===== src/rtl/expr_result_misr.sv =====
// expr_result_misr
//
// Capture stage for the packed result bus of a generated expression block.
// One result word is absorbed per handshake into a multiple-input signature
// register (MISR). After a programmed number of words the block stops and
// presents the final signature, so a whole run can be compared against a
// golden model with one comparison.
//
// Optional feature: define EXPR_MISR_CHECK_EN to add the `golden` input and
// the registered `pass` output (final signature == golden).
//
// Ports:
//   clk          in   single clock, rising edge
//   reset        in   synchronous, active-high
//   start        in   one-cycle pulse; loads seed/count (accepted in IDLE or DONE)
//   seed         in   W     initial signature, sampled on accepted start
//   num_samples  in   CNTW  words to absorb, sampled on accepted start
//   y_in         in   W     result word
//   in_valid     in   y_in valid this cycle
//   in_ready     out  registered; high exactly while in RUN
//   signature    out  W     current MISR contents
//   sample_cnt   out  CNTW  words absorbed since last start
//   busy         out  state is RUN
//   done         out  state is DONE
//   golden       in   W     expected final signature (EXPR_MISR_CHECK_EN only)
//   pass         out  final signature matched golden (EXPR_MISR_CHECK_EN only)

module expr_result_misr #(
    parameter int unsigned W    = 90,
    parameter logic [W-1:0] POLY = 90'h200_0000_0000_0000_0000_0041,
    parameter int unsigned CNTW = 16
) (
    input  logic            clk,
    input  logic            reset,
    input  logic            start,
    input  logic [W-1:0]    seed,
    input  logic [CNTW-1:0] num_samples,
    input  logic [W-1:0]    y_in,
    input  logic            in_valid,
    output logic            in_ready,
    output logic [W-1:0]    signature,
    output logic [CNTW-1:0] sample_cnt,
    output logic            busy,
`ifdef EXPR_MISR_CHECK_EN
    output logic            done,
    input  logic [W-1:0]    golden,
    output logic            pass
`else
    output logic            done
`endif
);

    typedef enum logic [1:0] {
        StIdle = 2'd0,
        StRun  = 2'd1,
        StDone = 2'd2
    } state_e;

    state_e          state_q;
    logic [CNTW-1:0] target_q;
    logic [W-1:0]    misr_next;
    logic [CNTW-1:0] cnt_next;
    logic            accept;

    // Galois-style shift: feedback taps applied when the MSB falls out.
    always_comb begin
        misr_next = {signature[W-2:0], 1'b0} ^ (signature[W-1] ? POLY : '0) ^ y_in;
        cnt_next  = sample_cnt + 1'b1;
        accept    = in_valid && in_ready;
    end

    // Single FSM block; busy/done/in_ready are registered alongside the state
    // so none of them has a combinational path from the inputs.
    always_ff @(posedge clk) begin
        if (reset) begin
            state_q    <= StIdle;
            signature  <= '0;
            sample_cnt <= '0;
            target_q   <= '0;
            busy       <= 1'b0;
            done       <= 1'b0;
            in_ready   <= 1'b0;
`ifdef EXPR_MISR_CHECK_EN
            pass       <= 1'b0;
`endif
        end else begin
            case (state_q)
                StIdle, StDone: begin
                    if (start) begin
                        signature  <= seed;
                        sample_cnt <= '0;
                        target_q   <= num_samples;
                        if (num_samples == '0) begin
                            // Nothing to absorb: the seed is already final.
                            state_q  <= StDone;
                            busy     <= 1'b0;
                            done     <= 1'b1;
                            in_ready <= 1'b0;
`ifdef EXPR_MISR_CHECK_EN
                            pass     <= (seed == golden);
`endif
                        end else begin
                            state_q  <= StRun;
                            busy     <= 1'b1;
                            done     <= 1'b0;
                            in_ready <= 1'b1;
`ifdef EXPR_MISR_CHECK_EN
                            pass     <= 1'b0;
`endif
                        end
                    end
                end
                StRun: begin
                    // start is ignored here, including on the final accept.
                    if (accept) begin
                        signature  <= misr_next;
                        sample_cnt <= cnt_next;
                        if (cnt_next == target_q) begin
                            state_q  <= StDone;
                            busy     <= 1'b0;
                            done     <= 1'b1;
                            in_ready <= 1'b0;
`ifdef EXPR_MISR_CHECK_EN
                            pass     <= (misr_next == golden);
`endif
                        end
                    end
                end
                default: begin
                    state_q  <= StIdle;
                    busy     <= 1'b0;
                    done     <= 1'b0;
                    in_ready <= 1'b0;
                end
            endcase
        end
    end

endmodule

===== config.mk =====
export PLATFORM = asap7
export DESIGN_NAME = expr_result_misr
export DESIGN_NICKNAME = d
export VERILOG_FILES = /design/src/rtl/expr_result_misr.sv
export SDC_FILE = /design/constraint.sdc
export NUM_CORES = 1
export LEC_CHECK = 0
export BUFFER_PORTS_ARGS = -buffer_cell BUFx2_ASAP7_75t_R
export CAP_MARGIN = 20
export CORE_UTILIZATION = 52
export CORNER = TC
export CTS_CLUSTER_DIAMETER = 25
export DETAILED_ROUTE_END_ITERATION = 16
export GPL_TIMING_DRIVEN = 0
export PLACE_DENSITY = 0.82
export SLEW_MARGIN = 20
export SYNTH_ARGS = -nofsm -noshare
export SYNTH_HDL_FRONTEND = slang
export SYNTH_SLANG_ARGS = --single-unit

===== constraint.sdc =====
# times in ps, capacitances in fF
create_clock -name clk -period 460 [get_ports clk]
set_clock_uncertainty 20 [all_clocks]
set_input_delay 138 -clock clk [delete_from_list [all_inputs] [get_ports clk]]
set_output_delay 138 -clock clk [all_outputs]
set_load 3 [all_outputs]

==> results of run 1 <==
[synth_stat cells (2+ instances only)]
cell type and number:
OR5x1 2, XOR2x2 3, BUFx6f 2, AO221x1 90
OAI21x1 2, AND5x1 5, OA21x2 8, AO21x1 17
OR4x1 5, AND4x1 3, XNOR2x2 111, OR3x2 2
INVx1 120, OA211x2 109, AOI21x1 12, NAND2x1 26
AND2x2 9, OR4x2 3, OAI22x1 2, OR3x1 17
BUFx2 82, DFFHQNx1 124, OR2x2 9, NOR2x1 11
AND3x1 99
[registers in the layout, indices dropped and copies added (netlist names)]
signal      cells
target_q       16
sample_cnt     16
signature      90
state_q         1
done            1
[layout make-up]
type	instances	area [um^2]	area share
buffer	83	6.211	0.04253
timing repair buffer	307	22.38	0.1532
tap	108	3.149	0.02156
sequential	124	36.16	0.2476
clock buffer	25	5.847	0.04003
inverter	120	5.249	0.03594
clock inverter	7	0.6415	0.004393
multi-input combinational	551	66.41	0.4547
[metal layers]
| layer | GRT usage | vias up |
|---|---|---|
| M7 | 0 | - |
| M6 | 0 | 2 |
| M5 | 0.04710 | 2 |
| M4 | 0.06147 | 176 |
| M3 | 0.2470 | 908 |
| M2 | 0.3016 | 5310 |
| M1 | - | 3793 |
[through the flow]
step                  util  setup WS [ps]  cell area [um^2]
global placement    0.6496          35.81             139.6
detailed placement  0.6496          36.30             139.6
finish              0.6795          17.06             146.0
global route        0.6795          5.420             146.0
floorplan                -          65.75             114.1
CTS                 0.6794          1.984             146.0
[worst max-delay path, cell delays in order (launching register included)]
cell      delay, ps
DFFHQNx1         48
BUFx2            32
INVx1            25
BUFx3            44
BUFx2            28
BUFx2            22
[report_power, final]
group	switching, mW	total (mW)	internal [mW]	leakage, nW
Combinational	0.150	0.331	0.181	89.6
Clock	0.148	0.425	0.277	9.72
Sequential	0.0235	0.387	0.364	28.0
Total	0.321	1.14	0.822	127
[timing repair]
item / 4_1_cts / 5_1_grt
resized for setup: 0 / 1
gates cloned: 0 / 0
setup buffers: 0 / 0
endpoints found under the setup margin: 2 / 1
[cells by family (layout without fill, tap and decap cells)]
family	count (synthesis)	after routing	share of synthesized area
AOI/OAI and AO/OA	242	242	0.2666
xor gates and xnor gates	115	115	0.1618
buffers and inverters	204	542	0.1010
DFF	124	124	0.3169
and+or+nand+nor	194	194	0.1537
[path summary, 6_finish.rpt]
check | slack, ps | from | to | cells after the start
setup / recovery | 17 | state_q[0] | in_ready | 5
hold / removal | 55 | sample_cnt[15] | sample_cnt[15] | 2
setup reg to reg | 47 | sample_cnt[3] | done | 8
hold reg to reg | 55 | sample_cnt[15] | sample_cnt[15] | 2
==> results.txt, run 1 <==
----------------------------------------------------
[CTS]
  Root Driver ... BUFx4
  Number of H-tree levels ... 4
  Count of clock tree sinks ... 124
  Cts bufs inserted ... 17
  Clock tree buffer depth ... 2
  Number of hold buffers added after cts ... 0
  Clock-pin slew reported for the worst setup and hold paths after clock tree synthesis ... around 15 ps
  Clock tree from TritonCTS ... built
  Latest clock arrival within the worst-skew pair ... roughly 84 ps

[Status]
  Status ... completed

[Timing]
  Worst hold margin ... between 50 and 60 ps
  Worst relative slew slack ... 0.6876
  Fin. max-slew vios ... 0
  Achievable frequency ... 2258 MHz
  Shortest period the worst path allows ... 442.9 ps
  RSZ-0062 raised after global routing ... false
  Sum Neg Setup Slack ... 0 ps
  Final cycle utilization of the critical path ... 0.9629
  Slew of the pin with the lowest slew margin ... approximately 100 ps
  Final setup violation count ... 0
  Final hold viol count ... 0

[Global route]
  Pin count of the biggest net entering global routing ... 21
  Number of global-route vias before repair ... 9403
  Wire length of the first global-routing pass ... 4817 um
  GRT Resource Usage Total ... 0.1335
  Total congestion overflow ... 0

[Power and ir drop]
  Peak ir drop on the vdd network ... between 3000 and 4000 uV
  Leakage power ... 127.4 nW
  Total power draw ... 1.143 mW
  Power density relative to cell area ... 7829 mW/mm^2

[Placement]
  HPWL after DPL ... 2498 um
  Routability congestion estimate from global placement ... 0.5644
  Cells after DPL ... 1294
  Port Buffers ... 307

[Layout]
  Top library cells by usage in the layout, fill and taps aside ... 387 x BUFx2, 124 x DFFHQNx1, 120 x INVx1
  Most common cell after layout, fill and taps aside ... BUFx2
  Layout cell share with drive strength beyond 1 ... 0.5588
  Diodes inserted ... 0
  Nets ... 1404
  Filler cell count ... around 1100
  Area added between synthesis and finish ... 28.01%
  Non-filler instance count after layout ... 1325

[Logic synthesis]
  Ys Warns ... 1
  Synth unique cells ... 31
  Netlist Area Pre-Place ... 114.1 um^2
  Largest cells by area after synthesis ... DFFHQNx1 32%, XNOR2x2 16%, AO221x1 12%, OA211x2 11%, AND3x1 7.6%
  Cell type with the highest aggregate area in the netlist ... DFFHQNx1
  Mean instance size in the synthesized netlist ... 0.1298 um^2
  Yosys reg bits ... 124
  Count of mapped cells out of synthesis ... between 800 and 900
  Synthesized Nets ... approximately 1100
  Area share of the largest cell type after synthesis ... 0.3169
  Share of flip-flops with an asynchronous set or reset ... 0
  Portion of the post-synthesis area used by sequential elements ... 0.3169
  Leading register cell type out of synthesis ... DFFHQNx1

[Critical path]
  CP Launch Type ... flop
  Worst setup path class ... flop to output port
  Arrival time reported for the critical path endpoint ... 285 ps
  Category of the worst setup path capture point ... output port
  Required time of the critical path ... 302 ps
  Worst-path fanout max ... 20

[Drt]
  M3 Wirelength ... between 1000 and 1500 um
  M4 Routed Length ... between 400 and 500 um
  Count of nets left with antenna violations after detail routing ... 0
  Post-route DRC ... 0
  Vias ... 10190
  Detailed Route Iter0 Violations ... 335
  Via-per-instance ratio ... 7.691
  Total wire length ... 3229 um
  WL/cell ... between 2 and 2.5 um
  DRT Pass-1 Iters ... 6
  Post-route M2 wirelength ... 1132 um

[Job]
  Max-capacitance violation count ... 0

[Die]
  I/O pins ... slightly above 300
  Floorplan die width ... 16.81 um
  Initial core utilization ... 0.5308
  Overall die area ... 282.6 um^2
  Floorplan row count ... between 50 and 60
  Core Region ... ~210 um^2
  Vertical die dimension ... around 17 um

[Hold path]
  Class of the tightest hold or removal check ... flop to flop

----------------------------------------------------
No activity file was read; power rests on OpenSTA's default activity.
==> run 2: changes to the inputs <==
--- a/config.mk
+++ b/config.mk
@@ -7,6 +7,7 @@
 export LEC_CHECK = 0
 export BUFFER_PORTS_ARGS = -buffer_cell BUFx2_ASAP7_75t_R
 export CAP_MARGIN = 20
+export CORE_MARGIN = 1.5
 export CORE_UTILIZATION = 52
 export CORNER = TC
 export CTS_CLUSTER_DIAMETER = 25
==> results.txt, run 2 (same netlist as run 1, synthesis figures left out) <==
----------------------------------------------------
[Power and ir drop]
  Leakage power ... ~130 nW
  Peak ir drop on the vdd network ... 3384 uV
  Power density relative to cell area ... approximately 7700 mW/mm^2

[Critical path]
  Category of the worst setup path capture point ... output port
  Worst-path fanout max ... 20
  Largest incremental delay on the critical path ... 47 ps
  Cells along the critical path ... BUFx2 -> INVx1 -> BUFx3 -> BUFx2 -> BUFx2
  Register-to-Register Path Depth ... 8
  Worst setup path class ... flop to output port
  CP Launch Type ... flop
  Arrival time reported for the critical path endpoint ... roughly 290 ps
  Slowest cell on the critical path ... DFFHQNx1
  Required time of the critical path ... 302 ps
  Worst path most repeated cell ... BUFx2

[Placement]
  HPWL after DPL ... ~2600 um
  Routability congestion estimate from global placement ... between 0.5 and 0.6
  Port Buffers ... 307

[Timing]
  Final cycle utilization of the critical path ... 0.9638
  Achievable frequency ... 2256 MHz
  Fin. max-slew vios ... 0
  RSZ-0062 raised after global routing ... false
  Sum Neg Setup Slack ... 0 ps
  Slew of the pin with the lowest slew margin ... approximately 110 ps
  Shortest period the worst path allows ... roughly 440 ps
  Final hold viol count ... 0
  Final setup violation count ... 0
  Worst relative slew slack ... 0.6631

[Drt]
  Post-route DRC ... 0
  Detailed Route Iter0 Violations ... about 260
  Total wire length ... 3374 um
  Post-route M2 wirelength ... 1177 um
  Count of nets left with antenna violations after detail routing ... 0
  Via-per-instance ratio ... 7.771
  Vias ... 10300
  DRT Pass-1 Iters ... 4
  M4 Routed Length ... about 550 um
  M3 Wirelength ... 1410 um
  WL/cell ... 2.546 um

[CTS]
  Clock-pin slew reported for the worst setup and hold paths after clock tree synthesis ... 16 ps
  Clock tree buffer depth ... 2
  Latest clock arrival within the worst-skew pair ... 84 ps
  Clock tree from TritonCTS ... built
  Number of H-tree levels ... 4
  Root Driver ... BUFx4
  Count of clock tree sinks ... 124
  Cts bufs inserted ... 17

[Global route]
  Number of global-route vias before repair ... a little over 9000
  Wire length of the first global-routing pass ... 4970 um
  GRT Resource Usage Total ... 0.1226
  Total congestion overflow ... 0
  Pin count of the biggest net entering global routing ... 21

[Layout]
  Filler cell count ... around 1200
  Nets ... 1404
  Largest register FFs ... 90
  Top library cells by usage in the layout, fill and taps aside ... 390 x BUFx2, 124 x DFFHQNx1, 120 x INVx1
  Area added between synthesis and finish ... 27.75%
  Registers with the highest flip-flop counts ... signature x90, sample_cnt x16, target_q x16
  Layout cell share with drive strength beyond 1 ... 0.5588
  Final design utilization ... 0.6756
  Register containing the most flip-flops in the final layout ... signature
  Diodes inserted ... 0
  Most common cell after layout, fill and taps aside ... BUFx2

[Die]
  Core Region ... 215.7 um^2
  Overall die area ... 317.3 um^2
  Vertical die dimension ... 17.81 um
  I/O pins ... 309
  Floorplan die width ... 17.81 um
  Floorplan row count ... 54
  Initial core utilization ... 0.5289

[Hold path]
  Class of the tightest hold or removal check ... flop to flop
  Number of cells on the worst hold path ... 2

[Job]
  Max-capacitance violation count ... 0

[Status]
  Status ... completed

----------------------------------------------------
## run 2: changes by cell type in the layout (fill, tap and decap cells not counted), sizes merged
cell	change
INV	-3
BUF	+3
## run 2: path summary, 6_finish.rpt
| kind | endpoint | from | slack, ps |
|---|---|---|---|
| hold / removal | sample_cnt[15] | sample_cnt[15] | 54 |
| setup / recovery | in_ready | state_q[0] | 17 |
| hold reg to reg | sample_cnt[15] | sample_cnt[15] | 54 |
| setup reg to reg | done | sample_cnt[3] | 47 |
## run 2: area by class of cell
| cell class | count | area, um^2 | area share |
|---|---|---|---|
| flip-flops and latches | 124 | 36.16 | 0.2481 |
| inverters | 120 | 5.249 | 0.03601 |
| plain buffers | 83 | 6.211 | 0.04262 |
| repair buffers | 307 | 22.38 | 0.1536 |
| clock buffers | 28 | 5.832 | 0.04002 |
| clock inverters | 4 | 0.3499 | 0.002401 |
| multi-input cells | 551 | 66.41 | 0.4557 |
| well taps | 108 | 3.149 | 0.02161 |
## run 2: critical path: cells and delay by family, from the launching register on
kind                   cells  cell delay [ps]
flip-flops                 1               47
buffers and inverters      5              151
## run 2: what timing repair did
| action | in CTS | in global routing |
|---|---|---|
| setup endpoints to repair | 2 | 1 |
| resized for setup | 0 | 1 |
| hold buffers | 0 | 0 |
| setup buffers | 0 | 0 |
## run 2: report_power, final
group          internal (mW)  total, mW  leakage [nW]  switching, mW
sequential             0.364      0.387          28.0         0.0235
clock                  0.267      0.407          9.16          0.140
combinational          0.181      0.331          89.6          0.150
total                  0.812       1.13           127          0.313
## run 2: metal layers
layer,track usage,part of all wire,vias to the layer above
M7,0,0,-
M6,0,0,0
M5,0.05397,0.071,0
M4,0.06272,0.16,214
M3,0.2172,0.42,984
M2,0.2728,0.35,5305
M1,-,-,3793
## run 2: through the flow
stage	worst slack [ps]	hold WS, ps	instances	total power, mW	area (um^2)
2_1_floorplan	65.75	50.51	879	0.6350	114.1
3_3_place_gp	37.08	52.72	1294	0.7242	139.6
3_5_place_dp	36.07	54.03	1294	0.7261	139.6
4_1_cts	1.853	54.34	1325	1.126	145.7
5_1_grt	3.965	51.58	1325	1.152	145.7
6_report	16.65	54.35	1325	1.126	145.7
==> run 3: changes to the inputs <==
--- a/config.mk
+++ b/config.mk
@@ -6,7 +6,7 @@
 export NUM_CORES = 1
 export LEC_CHECK = 0
 export BUFFER_PORTS_ARGS = -buffer_cell BUFx2_ASAP7_75t_R
-export CAP_MARGIN = 20
+export CAP_MARGIN = 40
 export CORE_MARGIN = 1.5
 export CORE_UTILIZATION = 52
 export CORNER = TC
==> constraint.sdc (replaced) <==
# times in ps, capacitances in fF
create_clock -name clk -period 430 [get_ports clk]
set_clock_uncertainty 20 [all_clocks]
set_input_delay 129 -clock clk [delete_from_list [all_inputs] [get_ports clk]]
set_output_delay 129 -clock clk [all_outputs]
set_load 3 [all_outputs]
==> results.txt, run 3 (same netlist as run 1, synthesis figures left out) <==
----------------------------------------------------
[Timing]
  Achievable frequency ... 2421 MHz
  RSZ-0062 raised after global routing ... false
  Sum Neg Setup Slack ... 0 ps
  Worst hold margin ... 47.18 ps
  Final hold viol count ... 0
  Final setup violation count ... 0
  Fin. max-slew vios ... 0
  Shortest period the worst path allows ... 413.1 ps
  Final cycle utilization of the critical path ... 0.9606
  Min setup slack post-route ... 16.93 ps
  Worst relative slew slack ... 0.6641
  Slew of the pin with the lowest slew margin ... 107.5 ps

[CTS]
  Count of clock tree sinks ... 124
  Latest clock arrival within the worst-skew pair ... 84 ps
  Clock tree buffer depth ... 2
  Clock tree from TritonCTS ... built
  Cts bufs inserted ... 17
  Root Driver ... BUFx4
  Clock-pin slew reported for the worst setup and hold paths after clock tree synthesis ... between 15 and 20 ps
  Number of H-tree levels ... 4
  Number of hold buffers added after cts ... 0

[Global route]
  Number of global-route vias before repair ... 9237
  Pin count of the biggest net entering global routing ... 21
  GRT Resource Usage Total ... 0.1227
  Total congestion overflow ... 0
  Wire length of the first global-routing pass ... 4973 um

[Layout]
  Registers with the highest flip-flop counts ... signature x90, sample_cnt x16, target_q x16
  Nets ... 1404
  Total area of multi-input combinational cells ... between 60 and 70 um^2
  Diodes inserted ... 0
  Most common cell after layout, fill and taps aside ... BUFx2
  Total area of sequential cells ... between 30 and 40 um^2
  Final design utilization ... 0.6760
  Largest register FFs ... 90
  Register containing the most flip-flops in the final layout ... signature
  Filler cell count ... 1183
  Area added between synthesis and finish ... 27.82%
  Top library cells by usage in the layout, fill and taps aside ... 389 x BUFx2, 124 x DFFHQNx1, 119 x INVx1
  Layout cell share with drive strength beyond 1 ... 0.5596

[Job]
  Max-capacitance violation count ... 0

[Hold path]
  Class of the tightest hold or removal check ... primary input to flop
  Hold Startpoint ... reset
  Number of cells on the worst hold path ... 2
  End point of the worst hold path ... sample_cnt[4]

[Power and ir drop]
  Total power draw ... 1.204 mW
  Peak ir drop on the vdd network ... ~3600 uV
  Leakage power ... 127.0 nW
  Power density relative to cell area ... 8257 mW/mm^2

[Drt]
  DRT Pass-1 Iters ... 4
  Vias ... 10200
  Via-per-instance ratio ... 7.700
  Detailed Route Iter0 Violations ... roughly 280
  WL/cell ... between 2 and 3 um
  Count of nets left with antenna violations after detail routing ... 0
  Total wire length ... roughly 3400 um
  Post-route DRC ... 0

[Status]
  Status ... completed

[Die]
  I/O pins ... 309
  Core Region ... about 220 um^2
  Overall die area ... 317.3 um^2
  Floorplan die width ... 17.81 um
  Vertical die dimension ... 17.81 um
  Initial core utilization ... 0.5289
  Floorplan row count ... between 50 and 60

[Critical path]
  Worst-path fanout max ... 10
  Category of the worst setup path capture point ... output port
  Register-to-Register Path Depth ... 8
  Startpoint of the worst-slack reg-to-reg timing path ... sample_cnt[3]
  Endpoint of the worst-slack reg-to-reg timing path ... done
  CP Launch Type ... flop
  Setup slack, reg-to-reg ... 17 ps
  CP startpoint ... done
  Arrival time reported for the critical path endpoint ... 264 ps
  Required time of the critical path ... 281 ps
  Worst setup path class ... flop to output port

[Placement]
  Placement-stage worst setup slack ... between 15 and 20 ps
  Routability congestion estimate from global placement ... 0.5587
  HPWL after DPL ... 2639 um
  Port Buffers ... ~310

----------------------------------------------------
run 3: cell types whose count changed in the layout (fill, tap and decap cells not counted):
cell    delta
INVx2      +1
BUFx2      -1
BUFx6f     +1
INVx1      -1
run 3: where the power goes:
| part | switching, mW | total, mW | internal, mW |
|---|---|---|---|
| clock network | 0.149 | 0.435 | 0.286 |
| registers | 0.0251 | 0.415 | 0.389 |
| logic | 0.160 | 0.355 | 0.194 |
run 3: timing repair:
item,CTS,global route
endpoints found under the setup margin,2,2
pin swaps,0,0
gates resized for setup,2,4
setup buffers,0,0
run 3: worst max-delay path by stage:
stage / to / slack (ps) / cells past startpoint
2_1_floorplan: done / 36 / 8
3_3_place_gp: signature[30] / 16 / 7
3_5_place_dp: signature[49] / 15 / 7
4_1_cts: in_ready / 3 / 5
5_1_grt: done / 3 / 4
6_report: done / 17 / 4
run 3: worst max-delay path, stage by stage, from the launching register on:
cell and delay, ps:
DFFHQNx1 63, BUFx3 37, BUFx2 41, INVx1 13, BUFx2 26
run 3: routing by layer:
layer / part of all wire / track usage / routed length, um / vias up
M3: 0.42 / 0.2167 / 1401 / 926
M7: 0 / 0 / 0 / -
M1: - / - / - / 3793
M5: 0.071 / 0.05397 / 238 / 0
M6: 0 / 0 / 0 / 0
M4: 0.16 / 0.06272 / 529 / 207
M2: 0.35 / 0.2737 / 1193 / 5276
run 3: layout make-up:
type | instances | area share
clock buffer | 28 | 0.03999
timing repair buffer | 307 | 0.1535
multi-input combinational | 551 | 0.4554
clock inverter | 4 | 0.002400
inverter | 120 | 0.03609
buffer | 83 | 0.04309
tap | 108 | 0.02160
sequential | 124 | 0.2480
run 3: stage by stage:
step | instance area [um^2] | instances
global route | 145.8 | 1325
detailed placement | 139.6 | 1294
finish | 145.8 | 1325
global placement | 139.6 | 1294
floorplan | 114.1 | 879
CTS | 145.8 | 1325
